File: config.mk
export PLATFORM = ihp-sg13g2
export DESIGN_NAME = shift_normalizer_flat
export DESIGN_NICKNAME = d
export VERILOG_FILES = /design/src/rtl/shift_normalizer_if.sv /design/src/rtl/shift_normalizer.sv /design/src/flat_wrapper.sv
export SDC_FILE = /design/constraint.sdc
export NUM_CORES = 1
export LEC_CHECK = 0
export ABC_AREA = 1
export BUFFER_PORTS_ARGS = -buffer_cell sg13g2_buf_2
export CAP_MARGIN = 20
export CORE_AREA = 20 20 107 110
export DETAILED_ROUTE_END_ITERATION = 6
export DIE_AREA = 0 0 127 130
export PLACE_DENSITY = 0.8
export SETUP_SLACK_MARGIN = 0.02
export SYNTH_ARGS = -nofsm -noshare
export SYNTH_HDL_FRONTEND = slang
export SYNTH_SLANG_ARGS = --single-unit
File: constraint.sdc
create_clock -name clk -period 1.24 [get_ports clk]
set_input_delay 0.186 -clock clk [delete_from_list [all_inputs] [get_ports clk]]
set_output_delay 0.186 -clock clk [all_outputs]
set_load 0.005 [all_outputs]
File: src/rtl/shift_normalizer_if.sv
// rtl/shift_normalizer_if.sv - start/done handshake bundle between a controller and shift_normalizer
//
// Purpose: groups the request (start/mode/din) and result (busy/done/dout/shamt/degen)
// signals of the normalizer so they travel as one port.
// Signals:
//   start  request, sampled by the normalizer only while idle
//   mode   0 = unsigned normalize, 1 = signed normalize
//   din    WIDTH-bit operand
//   busy   normalizer is not idle
//   done   one-cycle result-valid pulse
//   dout   normalized value
//   shamt  number of left shifts applied
//   degen  operand cannot be normalized
// Modports: master = controller side, slave = normalizer side.
interface shift_normalizer_if #(
  parameter int WIDTH = 16
);
  localparam int SW = $clog2(WIDTH);

  logic             start;
  logic             mode;
  logic [WIDTH-1:0] din;
  logic             busy;
  logic             done;
  logic [WIDTH-1:0] dout;
  logic [SW-1:0]    shamt;
  logic             degen;

  modport master (
    output start, mode, din,
    input  busy, done, dout, shamt, degen
  );

  modport slave (
    input  start, mode, din,
    output busy, done, dout, shamt, degen
  );
endinterface

File: src/rtl/shift_normalizer.sv
// rtl/shift_normalizer.sv - sequential normalizer recovering the left-shift amount of an operand
//
// Purpose: shifts a latched operand left one bit per cycle until it is normalized,
// then reports the normalized value and the shift count with a one-cycle done pulse.
// Ports:
//   clk    rising-edge clock
//   rst_n  asynchronous active-low reset
//   bus    shift_normalizer_if slave modport (start/mode/din in; busy/done/dout/shamt/degen out)
// All outputs are registered.
module shift_normalizer #(
  parameter int WIDTH = 16
) (
  input  logic                 clk,
  input  logic                 rst_n,
  shift_normalizer_if.slave    bus
);
  localparam int SW = $clog2(WIDTH);

  typedef enum logic [1:0] {
    IDLE  = 2'd0,
    SHIFT = 2'd1,
    DONE  = 2'd2
  } state_t;

  state_t           state_q, state_d;
  logic [WIDTH-1:0] r_q, r_d;
  logic             mode_q, mode_d;
  logic [WIDTH-1:0] dout_q, dout_d;
  logic [SW-1:0]    shamt_q, shamt_d;
  logic             degen_q, degen_d;
  logic             busy_q, busy_d;
  logic             done_q, done_d;

  logic             degen_in;
  logic             norm;

  // Operands that no amount of shifting can normalize go straight to DONE.
  assign degen_in = bus.mode ? ((bus.din == '0) || (bus.din == '1)) : (bus.din == '0);

  // Signed normalization: sign bit differs from the bit below it.
  assign norm = mode_q ? (r_q[WIDTH-1] ^ r_q[WIDTH-2]) : r_q[WIDTH-1];

  always_comb begin
    state_d = state_q;
    r_d     = r_q;
    mode_d  = mode_q;
    dout_d  = dout_q;
    shamt_d = shamt_q;
    degen_d = degen_q;

    case (state_q)
      IDLE: begin
        if (bus.start) begin
          mode_d  = bus.mode;
          shamt_d = '0;
          if (degen_in) begin
            dout_d  = bus.din;
            degen_d = 1'b1;
            state_d = DONE;
          end else begin
            r_d     = bus.din;
            degen_d = 1'b0;
            state_d = SHIFT;
          end
        end
      end
      SHIFT: begin
        if (norm) begin
          dout_d  = r_q;
          state_d = DONE;
        end else begin
          r_d     = {r_q[WIDTH-2:0], 1'b0};
          shamt_d = shamt_q + 1'b1;
        end
      end
      DONE: begin
        state_d = IDLE;
      end
      default: begin
        state_d = IDLE;
      end
    endcase

    // Status flags are registered from the next state so they line up with it.
    busy_d = (state_d != IDLE);
    done_d = (state_d == DONE);
  end

  always_ff @(posedge clk or negedge rst_n) begin
    if (!rst_n) begin
      state_q <= IDLE;
      r_q     <= '0;
      mode_q  <= 1'b0;
      dout_q  <= '0;
      shamt_q <= '0;
      degen_q <= 1'b0;
      busy_q  <= 1'b0;
      done_q  <= 1'b0;
    end else begin
      state_q <= state_d;
      r_q     <= r_d;
      mode_q  <= mode_d;
      dout_q  <= dout_d;
      shamt_q <= shamt_d;
      degen_q <= degen_d;
      busy_q  <= busy_d;
      done_q  <= done_d;
    end
  end

  assign bus.busy  = busy_q;
  assign bus.done  = done_q;
  assign bus.dout  = dout_q;
  assign bus.shamt = shamt_q;
  assign bus.degen = degen_q;
endmodule
File: src/flat_wrapper.sv
// flat-port wrapper written by rule: the top's interface ports become plain ports
module shift_normalizer_flat 
#(
  parameter int WIDTH = 16
)
  (clk, rst_n, bus_start, bus_mode, bus_din, bus_busy, bus_done, bus_dout, bus_shamt, bus_degen);
  shift_normalizer_if #(.WIDTH(WIDTH)) bus_i ();
  input  logic clk;
  input  logic rst_n;
  input wire logic [$bits(bus_i.start)-1:0] bus_start;
  input wire logic [$bits(bus_i.mode)-1:0] bus_mode;
  input wire logic [$bits(bus_i.din)-1:0] bus_din;
  output wire logic [$bits(bus_i.busy)-1:0] bus_busy;
  output wire logic [$bits(bus_i.done)-1:0] bus_done;
  output wire logic [$bits(bus_i.dout)-1:0] bus_dout;
  output wire logic [$bits(bus_i.shamt)-1:0] bus_shamt;
  output wire logic [$bits(bus_i.degen)-1:0] bus_degen;
  assign bus_i.start = bus_start;
  assign bus_i.mode = bus_mode;
  assign bus_i.din = bus_din;
  assign bus_busy = bus_i.busy;
  assign bus_done = bus_i.done;
  assign bus_dout = bus_i.dout;
  assign bus_shamt = bus_i.shamt;
  assign bus_degen = bus_i.degen;
  shift_normalizer #(.WIDTH(WIDTH)) u_core (.clk(clk), .rst_n(rst_n), .bus(bus_i));
endmodule
# After elaboration in Yosys (flattened, before gate mapping)
# Index checks and enable logic that the tools add are counted.
# word_totals
register_bits	42
input_bits	20
elab_cells	45
# op_classes
add_sub_neg	1
eq_ne	8
muxes	18
bitwise_logic	1
reduce_logical	9
# ops
op	n
16-bit two-way mux	6
16-bit one-hot mux with 2 select lines	2
16-bit equality test, second input constant	1
16-bit zero test	1
4-bit two-way mux	2
4-bit one-hot mux with 2 select lines	1
4-bit AND reduction	2
2-bit two-way mux	3
2-bit != test, second input constant	3
4-bit by 1-bit adder with 4-bit output, second input constant	1
2-bit by 1-bit != test with 1-bit output, second input constant	2
2-bit one-hot mux with 2 select lines	1
2-bit nonzero test	2
1-bit two-way mux	3
3-bit AND reduction	1
2-bit by 1-bit equality test with 1-bit output, second input constant	1
2-bit equality test, second input constant	1
2-bit zero test	1
2-bit AND reduction	1
1-bit logical OR	1
1-bit bitwise XOR	1

# Depth between registers and ports, before layout
# Gate-level depths: netlist (run 1).
# depth
word_depth	7
mapped_depth	11
mapped_depth_nobuf	10

# Worst setup path before layout (run 1)
# Ideal clock, no wire load.
# synth_timing
kind	in2reg
startpoint	in bus_din[5]
endpoint	reg u_core.r_q[10]
t_arrival_ps	845
required_ps	1122
setup_slack_ps	277
path_stages	10
path_buffers	2
path_cell_list	nand2_1 -> nor2_2 -> nor2b_2 -> nand2_2 -> nand3_1 -> buf_4 -> nand2_2 -> buf_8 -> nand2_2 -> nand2_2
# synth_via
elab_chain_cells	5
elab_cells_between_ends	6
cone_classes	eq/ne: 2; mux: 1; reduce/logical: 3
# synth_rtl
element	line_no	source
start: declaration	flat_wrapper.sv:12	input wire logic [$bits(bus_i.din)-1:0] bus_din;
16-bit equality test / 16-bit zero test (equally long branches)	shift_normalizer.sv:38	assign degen_in = bus.mode ? ((bus.din == '0) || (bus.din == '1)) : (bus.din == '0);
1-bit logical OR	shift_normalizer.sv:38	
1-bit two-way mux (*)	shift_normalizer.sv:38	
2-bit != test (no source line) (*)	n/a	
4-bit AND reduction (no source line) (*)	n/a	
end signal: assignment	shift_normalizer.sv:101	r_q <= r_d;
end: declaration	shift_normalizer.sv:26	logic [WIDTH-1:0] r_q, r_d;
# Every way passes the cells marked *; elsewhere a longest branch is shown, timed or not.
# A chain may end at the register's enable or synchronous reset.

# Final worst setup path (run 1)
# layout_timing
startpoint	reg u_core.state_q[0]
endpoint	reg u_core.r_q[15]
# layout_via
elab_chain_cells	3
elab_cells_between_ends	8
cone_classes	eq/ne: 4; mux: 1; reduce/logical: 3
# layout_rtl
element	line_no	source
start: declaration	shift_normalizer.sv:25	state_t state_q, state_d;
start signal: assignment	shift_normalizer.sv:100	state_q <= state_d;
2-bit by 1-bit equality test with 1-bit output / 2-bit zero test (equally long branches)	shift_normalizer.sv:51	case (state_q)
2-bit != test (no source line) / 2-bit nonzero test (equally long branches)	n/a	
4-bit AND reduction (no source line)	n/a	
# Several ways; a longest one is shown, not always the timed one.

==> impl_metrics.env, run 1 <==
export IMPL_antenna_diode_count=0
export IMPL_slowest_delay_ps=200
export IMPL_die_area_um2=16500
export IMPL_cts_resized=0
export IMPL_power_frac_seq_pct=49.5
export IMPL_crit_fanout=8
export IMPL_syn_nets=299
export IMPL_worstMarginPinSlew_ps=212
export IMPL_overflow=0
export IMPL_synth_cells=279
export IMPL_syn_avg_cell_area_um2=14.7
export IMPL_endpoint_kind="flop"
export IMPL_tns_ps=0
export IMPL_clockBufferDepth=2
export IMPL_setup_viol=0
export IMPL_clkLatencyLatePin_ps=230
export IMPL_hold_buffers=0
export IMPL_p_sw_share_pct=32.5
export IMPL_core_rowCount=23
export IMPL_worst_setup_path_type="reg -> reg"
export IMPL_cts_clk_slew_worst_paths_ps=50
export IMPL_fp_coreArea_um2=7510
export IMPL_slowest_stage="dfrbpq_1"
export IMPL_post_synth_num_cell_types=21
export IMPL_worst_slack_ps=183
export IMPL_drv_fanout=0
export IMPL_ys_seq_area_share_pct=48.9
export IMPL_dp_cells=340
export IMPL_ios=43
export IMPL_fin_skew_ps=7.26
export IMPL_die_x_um=127
export IMPL_crit_chain="inv_1 > nor2_2 > inv_2 > buf_1 > buf_1 > o21ai_1 > nand2_1 > nand2_1"
export IMPL_grt_max_degree=9
export IMPL_grt_pass1_vias=2068
export IMPL_drv_slew=0
export IMPL_n_tap_cell=0
export IMPL_viasPerCell=5.55
export IMPL_synthToLayoutAreaGrowth_pct=17.1
export IMPL_p_int_w=0.00389
export IMPL_regToRegSetupSlack_ps=180
export IMPL_cts_htree_levels=3
export IMPL_hold_viol_final=0
export IMPL_drc=0
export IMPL_finalNonFillerCells=356
export IMPL_dp_slack_ps=27.7
export IMPL_track_usage_pct=6.63
export IMPL_cts_setup_buffers=0
export IMPL_power_density_nw_per_um2=1200
export IMPL_die_y_um=130
export IMPL_switchingPower_w=0.00187
export IMPL_cts_root_buf="buf_4"
export IMPL_hp_class="in -> async"
export IMPL_gp_congestion=0.489
export IMPL_start_util_pct=54.6
export IMPL_p_leak_nw=197
export IMPL_drt_initial_drc_count=118
export IMPL_final_min_clock_period_ps=1060
export IMPL_maxSlewHeadroom_pct=91.5
export IMPL_status="completed"
export IMPL_antenna_found_initial=0
export IMPL_vias=1976
export IMPL_clkPwrFrac_pct=10.5
export IMPL_required_ps=1350
export IMPL_cts_tree="done"
export IMPL_grt_setup_unrepaired="no"
export IMPL_start_kind="flop"
export IMPL_grt_pass1_wl_um=12200
export IMPL_routedWlPerCell_um=21.5
export IMPL_antenna_left=0
export IMPL_drive_gt1_share_pct=32.9
export IMPL_drt_wl_total_um=7670
export IMPL_ir_drop_uv=9440
export IMPL_cp_arrival_ps=1170
export IMPL_cap_violations=0
export IMPL_pwr_share_comb_pct=39.9
export IMPL_ys_seq_elements=41
export IMPL_yosysWarnings=1
export IMPL_syn_cell_area_um2=4100
export IMPL_nets=371
export IMPL_fillers=388
export IMPL_numCtsBuffers=9
export IMPL_clkSinkCount=41
export IMPL_firstDrtPassIters=4
export IMPL_fin_crit_sh_pct=85.3
export IMPL_hpwl_um=6300
export IMPL_fmax_mhz=946
export IMPL_numPortBuffers=42
[cells by family (layout without fill, tap and decap cells)]
group,Yosys count,in the layout,share of synthesized area (%)
simple gates,157,157,34.4
flops,41,41,48.9
buf+inv,40,117,7.16
compound gates,39,39,8.71
xor+xnor,1,1,0.354
mux,1,1,0.442
[final timing paths]
check / start / to / cells past startpoint
min reg2reg: u_core.bus.dout[10]$_DFFE_PN0P_ / u_core.bus.dout[10]$_DFFE_PN0P_ / 2
max reg2reg: u_core.state_q[0]$_DFF_PN0_ / u_core.r_q[15]$_DFFE_PN0P_ / 8
max in group asynchronous: rst_n / u_core.bus.busy$_DFF_PN0_ / 3
max: u_core.state_q[0]$_DFF_PN0_ / u_core.r_q[15]$_DFFE_PN0P_ / 8
min: rst_n / u_core.bus.shamt[0]$_DFFE_PN0P_ / 1
min in group clk: bus_mode / u_core.mode_q$_DFFE_PN0P_ / 2
[Yosys cell counts (all sizes together)]
master | number | area [µm²]
dfrbpq | 41 | 2010
nand3 | 35 | 318
o21ai | 34 | 308
nor3 | 2 | 32.7
buf | 13 | 145
nor2 | 13 | 112
xnor2 | 1 | 14.5
inv | 27 | 149
nand2 | 102 | 900
a21o | 1 | 12.7
nor2b | 3 | 30.8
a21oi | 4 | 36.3
nand2b | 2 | 18.1
mux2 | 1 | 18.1
[power by group through the flow]
stage               Combinational, W  Sequential, W  Clock (W)
floorplan                    0.00155        0.00284          0
global placement             0.00219        0.00287          0
detailed placement           0.00229        0.00288          0
CTS                          0.00230        0.00286   0.000616
global route                 0.00258        0.00289   0.000667
finish                       0.00230        0.00285   0.000605
[sequential cells by signal (all words and copies together), names as in the netlist]
name and cells:
u_core.bus.busy 1, u_core.bus.dout 16, u_core.r_q 16, u_core.bus.done 1, u_core.bus.degen 1, u_core.state_q 1
u_core.mode_q 1, u_core.bus.shamt 4
[metrics by stage]
| stage | instance area, µm² | hold WS (ps) | power (W) | util (%) |
|---|---|---|---|---|
| floorplan | 4100 | 275 | 0.00439 | - |
| global placement | 4620 | 288 | 0.00506 | 61.6 |
| detailed placement | 4630 | 291 | 0.00517 | 61.7 |
| CTS | 4800 | 150 | 0.00578 | 63.9 |
| global route | 4810 | 144 | 0.00613 | 64.0 |
| finish | 4810 | 153 | 0.00576 | 64.0 |
[critical path, delay by kind of cell (launching register included)]
family	cells	cell delay [ps]
flops	1	200
buf+inv	4	420
simple gates	3	240
compound gates	1	80
[final cells by class]
class	count	area, µm²	area share [%]
Clock inverter	7	38.1	0.793
Timing Repair Buffer	74	675	14.0
Clock buffer	9	131	2.72
Sequential cell	41	2010	41.8
Multi-Input combinational cell	198	1810	37.6
Inverter	27	149	3.10
[layer usage]
| metal | vias up | GRT usage (%) | wire length (µm) |
|---|---|---|---|
| Metal5 | - | 0 | 0 |
| Metal4 | 0 | 0 | 177 |
| Metal3 | 36 | 9.79 | 3230 |
| Metal2 | 872 | 17.6 | 4260 |
| Metal1 | 1068 | - | - |
[layout by cell type, fill, tap and decap left out, types with 4 or more instances in the layout]
cell type / instances
nand2_1: 57
buf_2: 50
nand2_2: 45
dfrbpq_1: 41
nand3_1: 35
o21ai_1: 34
inv_1: 33
buf_1: 20
buf_4: 11
nor2_1: 8
nor2_2: 5
a21oi_1: 4
(Power assumes the default switching activity.)
==> run 2: changes to the inputs <==
REMOVE_ABC_BUFFERS = 1   (was default)
clock period = 1 ns   (was 1.24 ns; I/O delays follow)
==> run 2 against run 1 <==
Effect of this change:
- the flow now finishes with violations (negative setup slack)
- combinational power up 66%
- power up 41%
- clock-buffer cell count stayed put
- global-route usage increased by 0.36 points
- cell area rose by 13%
- via count up 12%
- critical path depth stayed put
- sequential share of layout area shrank 4.7 points
- die area is the same
- critical endpoint is now u_core.bus.dout[7]$_DFFE_PN0P_
==> impl_metrics.env, run 2 (synthesis results as in run 1) <==
export IMPL_status="complete, but fails checks"
export IMPL_violations="negative setup slack"
export IMPL_final_min_clock_period_ps=1060
export IMPL_die_x_um=127
export IMPL_viasPerCell=5.53
export IMPL_drive_gt1_share_pct=40.0
export IMPL_cap_violations=0
export IMPL_drv_fanout=0
export IMPL_start_kind="flop"
export IMPL_power_frac_seq_pct=44.0
export IMPL_clkLatencyLatePin_ps=230
export IMPL_grt_pass1_vias=2181
export IMPL_synthToLayoutAreaGrowth_pct=32.4
export IMPL_gp_congestion=0.477
export IMPL_drc=0
export IMPL_endpoint_kind="flop"
export IMPL_die_area_um2=16500
export IMPL_overflow=0
export IMPL_reg2reg_depth=8
export IMPL_grt_setup_unrepaired="yes"
export IMPL_drt_wl_total_um=8810
export IMPL_worstMarginPinSlew_ps=214
export IMPL_route_metal4_wl_um=425
export IMPL_dp_slack_ps=-76.7
export IMPL_tns_ps=-676
export IMPL_nets=415
export IMPL_numCtsBuffers=9
export IMPL_reg2reg_to="u_core.bus.dout[7]$_DFFE_PN0P_"
export IMPL_r2r_start="u_core.mode_q$_DFFE_PN0P_"
export IMPL_worst_slack_ps=-58.0
export IMPL_drt_initial_drc_count=178
export IMPL_fp_coreArea_um2=7510
export IMPL_p_sw_share_pct=32.5
export IMPL_n_tap_cell=0
export IMPL_vias=2211
export IMPL_setup_viol=23
export IMPL_cts_clk_slew_worst_paths_ps=40
export IMPL_fin_crit_sh_pct=106
export IMPL_worst_setup_path_type="reg -> reg"
export IMPL_routedWlPerCell_um=22.0
export IMPL_endpoint="u_core.bus.dout[7]$_DFFE_PN0P_"
export IMPL_final_common_cell="nand2_2"
export IMPL_cp_arrival_ps=1170
export IMPL_fmax_mhz=945
export IMPL_p_int_w=0.00549
export IMPL_track_usage_pct=6.99
export IMPL_clkPwrFrac_pct=9.1
export IMPL_grt_pass1_wl_um=13000
export IMPL_core_rowCount=23
export IMPL_regToRegSetupSlack_ps=-60
export IMPL_antenna_diode_count=0
export IMPL_antenna_left=0
export IMPL_maxSlewHeadroom_pct=91.5
export IMPL_grt_max_degree=9
export IMPL_wl_metal2_um=4840
export IMPL_required_ps=1110
export IMPL_numPortBuffers=42
export IMPL_ir_drop_uv=15700
export IMPL_switchingPower_w=0.00265
export IMPL_drv_slew=0
export IMPL_fin_skew_ps=6.56
export IMPL_hold_viol_final=0
export IMPL_ios=43
export IMPL_hpwl_um=6430
export IMPL_clockBufferDepth=2
export IMPL_crit_fanout=8
export IMPL_layout_common_cells="nand2_2, buf_1, buf_2, dfrbpq_1, nand2_1"
export IMPL_pwr_share_comb_pct=46.9
export IMPL_fin_hold_ws_ps=122
export IMPL_start_util_pct=54.6
export IMPL_antenna_found_initial=0
export IMPL_clkSinkCount=41
export IMPL_cts_tree="done"
export IMPL_cts_htree_levels=3
export IMPL_cts_root_buf="buf_4"
export IMPL_firstDrtPassIters=4
export IMPL_hp_class="in -> reg"
export IMPL_power_density_nw_per_um2=1500
export IMPL_total_power_w=0.00813
export IMPL_die_y_um=130
export IMPL_p_leak_nw=175
export IMPL_startpoint="u_core.mode_q$_DFFE_PN0P_"
export IMPL_wl_metal3_um=3520
==> run 2: cell count changes in the layout (fill, tap and decap cells not counted) <==
cell	delta
buf_1	+30
a21oi_2	+1
buf_2	-2
buf_8	+11
nand2_1	-21
dfrbpq_1	-4
dfrbpq_2	+4
nand2b_1	-1
nand2_2	+21
a21oi_1	-1
buf_4	+5
inv_2	+2
inv_1	-2
nand2b_2	+1
==> run 2: through the flow <==
stage,instance area (µm²),std cells,util (%)
after floorplan,3960,266,-
after CTS,5230,392,69.6
after global routing,5440,400,72.4
after detailed placement,4940,369,65.8
after global placement,4940,369,65.8
final,5440,400,72.4
==> run 2: cell type report <==
| cell class | instances | area, µm² |
|---|---|---|
| repair buffers | 118 | 1210 |
| inverters | 27 | 152 |
| clock inverters | 7 | 38.1 |
| fillers | 332 | 2080 |
| multi-input cells | 198 | 1890 |
| clock buffers | 9 | 131 |
| flip-flops and latches | 41 | 2020 |
==> run 2: worst min path at each step <==
stage                                                from                              end  slack, ps  cells past startpoint
after global placement    u_core.bus.shamt[2]$_DFFE_PN0P_  u_core.bus.shamt[2]$_DFFE_PN0P_        280                      2
after CTS                                       bus_start        u_core.bus.busy$_DFF_PN0_        120                      3
final                                           bus_start        u_core.bus.busy$_DFF_PN0_        120                      3
after detailed placement  u_core.bus.dout[12]$_DFFE_PN0P_  u_core.bus.dout[12]$_DFFE_PN0P_        290                      2
after floorplan                                     rst_n        u_core.bus.busy$_DFF_PN0_        250                      0
after global routing                            bus_start        u_core.bus.busy$_DFF_PN0_        110                      3
==> run 2: layer usage <==
layer | GRT usage, % | share of wire, %
Metal5 | 0 | 0.20
Metal4 | 0 | 4.8
Metal3 | 10.6 | 40
Metal2 | 18.1 | 55
==> run 2: critical path: stages, from the launching register on <==
cell,delay [ps]
dfrbpq_2,200
nand2_2,70
xnor2_1,140
nand2b_2,150
buf_1,90
nand2_2,90
buf_8,110
nand2_2,40
nand2_2,50
==> run 2: timing repair <==
action | in CTS | in global routing
hold buffers | 0 | 0
setup endpoints to repair | 28 | 37
endpoints found under the hold margin | 0 | 0
setup buffers | 7 | 8
resized for setup | 13 | 33
pin swaps | 5 | 17
==> run 2: power by group through the flow <==
| stage | combinational [W] | clock, W | sequential [W] |
|---|---|---|---|
| after floorplan | 0.00170 | 0 | 0.00352 |
| after global placement | 0.00305 | 0 | 0.00355 |
| after detailed placement | 0.00313 | 0 | 0.00357 |
| after CTS | 0.00332 | 0.000750 | 0.00356 |
| after global routing | 0.00415 | 0.000804 | 0.00362 |
| final | 0.00382 | 0.000742 | 0.00358 |
==> run 3: changes to the inputs <==
PLACE_DENSITY = 0.83   (was 0.8)
==> run 3 against run 2 <==
Effect of this change:
- the flow still finishes with violations (negative setup slack)
- non-clock buffer count down 14
- first-iteration DRC count is 15% lower
- sequential share of layout area rose by 0.11 points
- cell area down 0.20%
- clock skew grew 1.4 ps
- sequential power barely moved
- power is 2.3% higher
- worst hold slack lost 3.0 ps
- utilization decreased by 0.14 points
- worst setup slack improved by 24 ps
- clock-buffer cell count unchanged
- sequential cell count stayed put
- highest routed layer is now Metal4
==> impl_metrics.env, run 3 (synthesis results as in run 1) <==
export IMPL_p_leak_nw=177
export IMPL_endpoint_kind="flop"
export IMPL_final_min_clock_period_ps=1030
export IMPL_cts_root_buf="buf_4"
export IMPL_wl_metal2_um=4820
export IMPL_drv_slew=0
export IMPL_drt_initial_drc_count=151
export IMPL_hold_viol_final=0
export IMPL_fin_hold_ws_ps=119
export IMPL_layout_common_cells="nand2_2, buf_2, buf_1, dfrbpq_1, nand3_1"
export IMPL_gp_congestion=0.484
export IMPL_track_usage_pct=7.00
export IMPL_drc=0
export IMPL_r2r_start="u_core.state_q[0]$_DFF_PN0_"
export IMPL_setup_viol=20
export IMPL_endpoint="u_core.bus.shamt[2]$_DFFE_PN0P_"
export IMPL_ir_drop_uv=14200
export IMPL_slowest_delay_ps=200
export IMPL_route_metal4_wl_um=667
export IMPL_place_area_um2=4830
export IMPL_vias=2256
export IMPL_core_rowCount=23
export IMPL_final_area_um2=5430
export IMPL_numCtsBuffers=9
export IMPL_cp_common_cell="nand2_2"
export IMPL_antenna_left=0
export IMPL_cts_tree="done"
export IMPL_wl_metal3_um=3530
export IMPL_antenna_found_initial=0
export IMPL_required_ps=1110
export IMPL_status="complete, but fails checks"
export IMPL_ios=43
export IMPL_drt_wl_total_um=9020
export IMPL_overflow=0
export IMPL_start_util_pct=54.6
export IMPL_cp_arrival_ps=1140
export IMPL_final_common_cell="nand2_2"
export IMPL_routedWlPerCell_um=23.4
export IMPL_fp_coreArea_um2=7510
export IMPL_hp_class="in -> reg"
export IMPL_start_kind="flop"
export IMPL_firstDrtPassIters=4
export IMPL_multi_input_area_um2=1930
export IMPL_clkLatencyLatePin_ps=230
export IMPL_antenna_diode_count=0
export IMPL_tns_ps=-368
export IMPL_worst_slack_ps=-34.4
export IMPL_viasPerCell=5.84
export IMPL_reg2reg_depth=9
export IMPL_synthToLayoutAreaGrowth_pct=32.2
export IMPL_clockBufferDepth=2
export IMPL_fin_skew_ps=7.95
export IMPL_final_seq_area_um2=2020
export IMPL_maxSlewHeadroom_pct=90.3
export IMPL_crit_fanout=5
export IMPL_cap_violations=0
export IMPL_nets=401
export IMPL_grt_pass1_vias=2161
export IMPL_grt_setup_unrepaired="yes"
export IMPL_fin_crit_sh_pct=103
export IMPL_n_tap_cell=0
export IMPL_regToRegSetupSlack_ps=-30
export IMPL_hpwl_um=6350
export IMPL_die_x_um=127
export IMPL_worstMarginPinSlew_ps=243
export IMPL_grt_max_degree=9
export IMPL_cts_htree_levels=3
export IMPL_total_power_w=0.00833
export IMPL_startpoint="u_core.state_q[0]$_DFF_PN0_"
export IMPL_slowest_stage="dfrbpq_2"
export IMPL_violations="negative setup slack"
export IMPL_grt_pass1_wl_um=13000
export IMPL_die_area_um2=16500
export IMPL_power_density_nw_per_um2=1530
export IMPL_fillers=329
export IMPL_numPortBuffers=42
export IMPL_drive_gt1_share_pct=44.3
export IMPL_die_y_um=130
export IMPL_worst_setup_path_type="reg -> reg"
export IMPL_crit_chain="inv_2 > nor2_2 > buf_1 > nand2_2 > nand2_2 > nand2_2 > inv_2 > a21oi_2 > nor2b_1"
export IMPL_clkSinkCount=41
export IMPL_fmax_mhz=967
export IMPL_cts_clk_slew_worst_paths_ps=50
export IMPL_drv_fanout=0
export IMPL_reg2reg_to="u_core.bus.shamt[2]$_DFFE_PN0P_"
## run 3: what timing repair did
action	in CTS	in global routing
hold endpoints to repair	0	0
pin swaps	8	17
endpoints found under the setup margin	32	36
hold buffers	0	0
gates resized for setup	12	53
cloned	0	0
setup buffers	11	5
## run 3: how the worst min path moves through the flow
stage,start,slack [ps],cells past startpoint,endpoint
after global routing,bus_start,120,3,u_core.bus.busy$_DFF_PN0_
after detailed placement,u_core.bus.dout[10]$_DFFE_PN0P_,290,2,u_core.bus.dout[10]$_DFFE_PN0P_
after global placement,u_core.bus.dout[10]$_DFFE_PN0P_,280,2,u_core.bus.dout[10]$_DFFE_PN0P_
after CTS,bus_start,110,3,u_core.bus.busy$_DFF_PN0_
final,bus_start,120,3,u_core.bus.busy$_DFF_PN0_
after floorplan,rst_n,250,0,u_core.bus.busy$_DFF_PN0_
## run 3: layer usage
| metal | up-vias | GRT usage [%] | share of wire [%] |
|---|---|---|---|
| Metal1 | 1138 | - | - |
| Metal2 | 1010 | 18.7 | 53 |
| Metal3 | 108 | 10.2 | 39 |
| Metal4 | 0 | 0.111 | 7.4 |
| Metal5 | - | 0 | 0 |
## run 3: report_power, final
part | switching, W | internal [W]
Combinational | 0.00209 | 0.00192
Sequential | 0.000260 | 0.00331
Clock | 0.000391 | 0.000352
Total | 0.00274 | 0.00558
## run 3: critical path, delay by kind of cell, from the launching register on
family	cells	cell delay [ps]
simple gates	5	470
buf+inv	3	200
flops	1	200
compound gates	1	60
## run 3: through the flow
step	cells	utilization [%]	setup WS [ps]
floorplan	266	-	-314
global placement	357	64.3	-43.7
detailed placement	357	64.3	-87.9
CTS	384	68.5	8.07
global route	386	72.2	-88.1
finish	386	72.2	-34.4
## run 3: area by class of cell
cell class              count  share of cell area [%]
clock buffers               9                    2.41
clock inverters             7                   0.702
flip-flops and latches     41                    37.2
inverters                  27                    2.91
repair buffers            104                    21.1
multi-input cells         198                    35.7
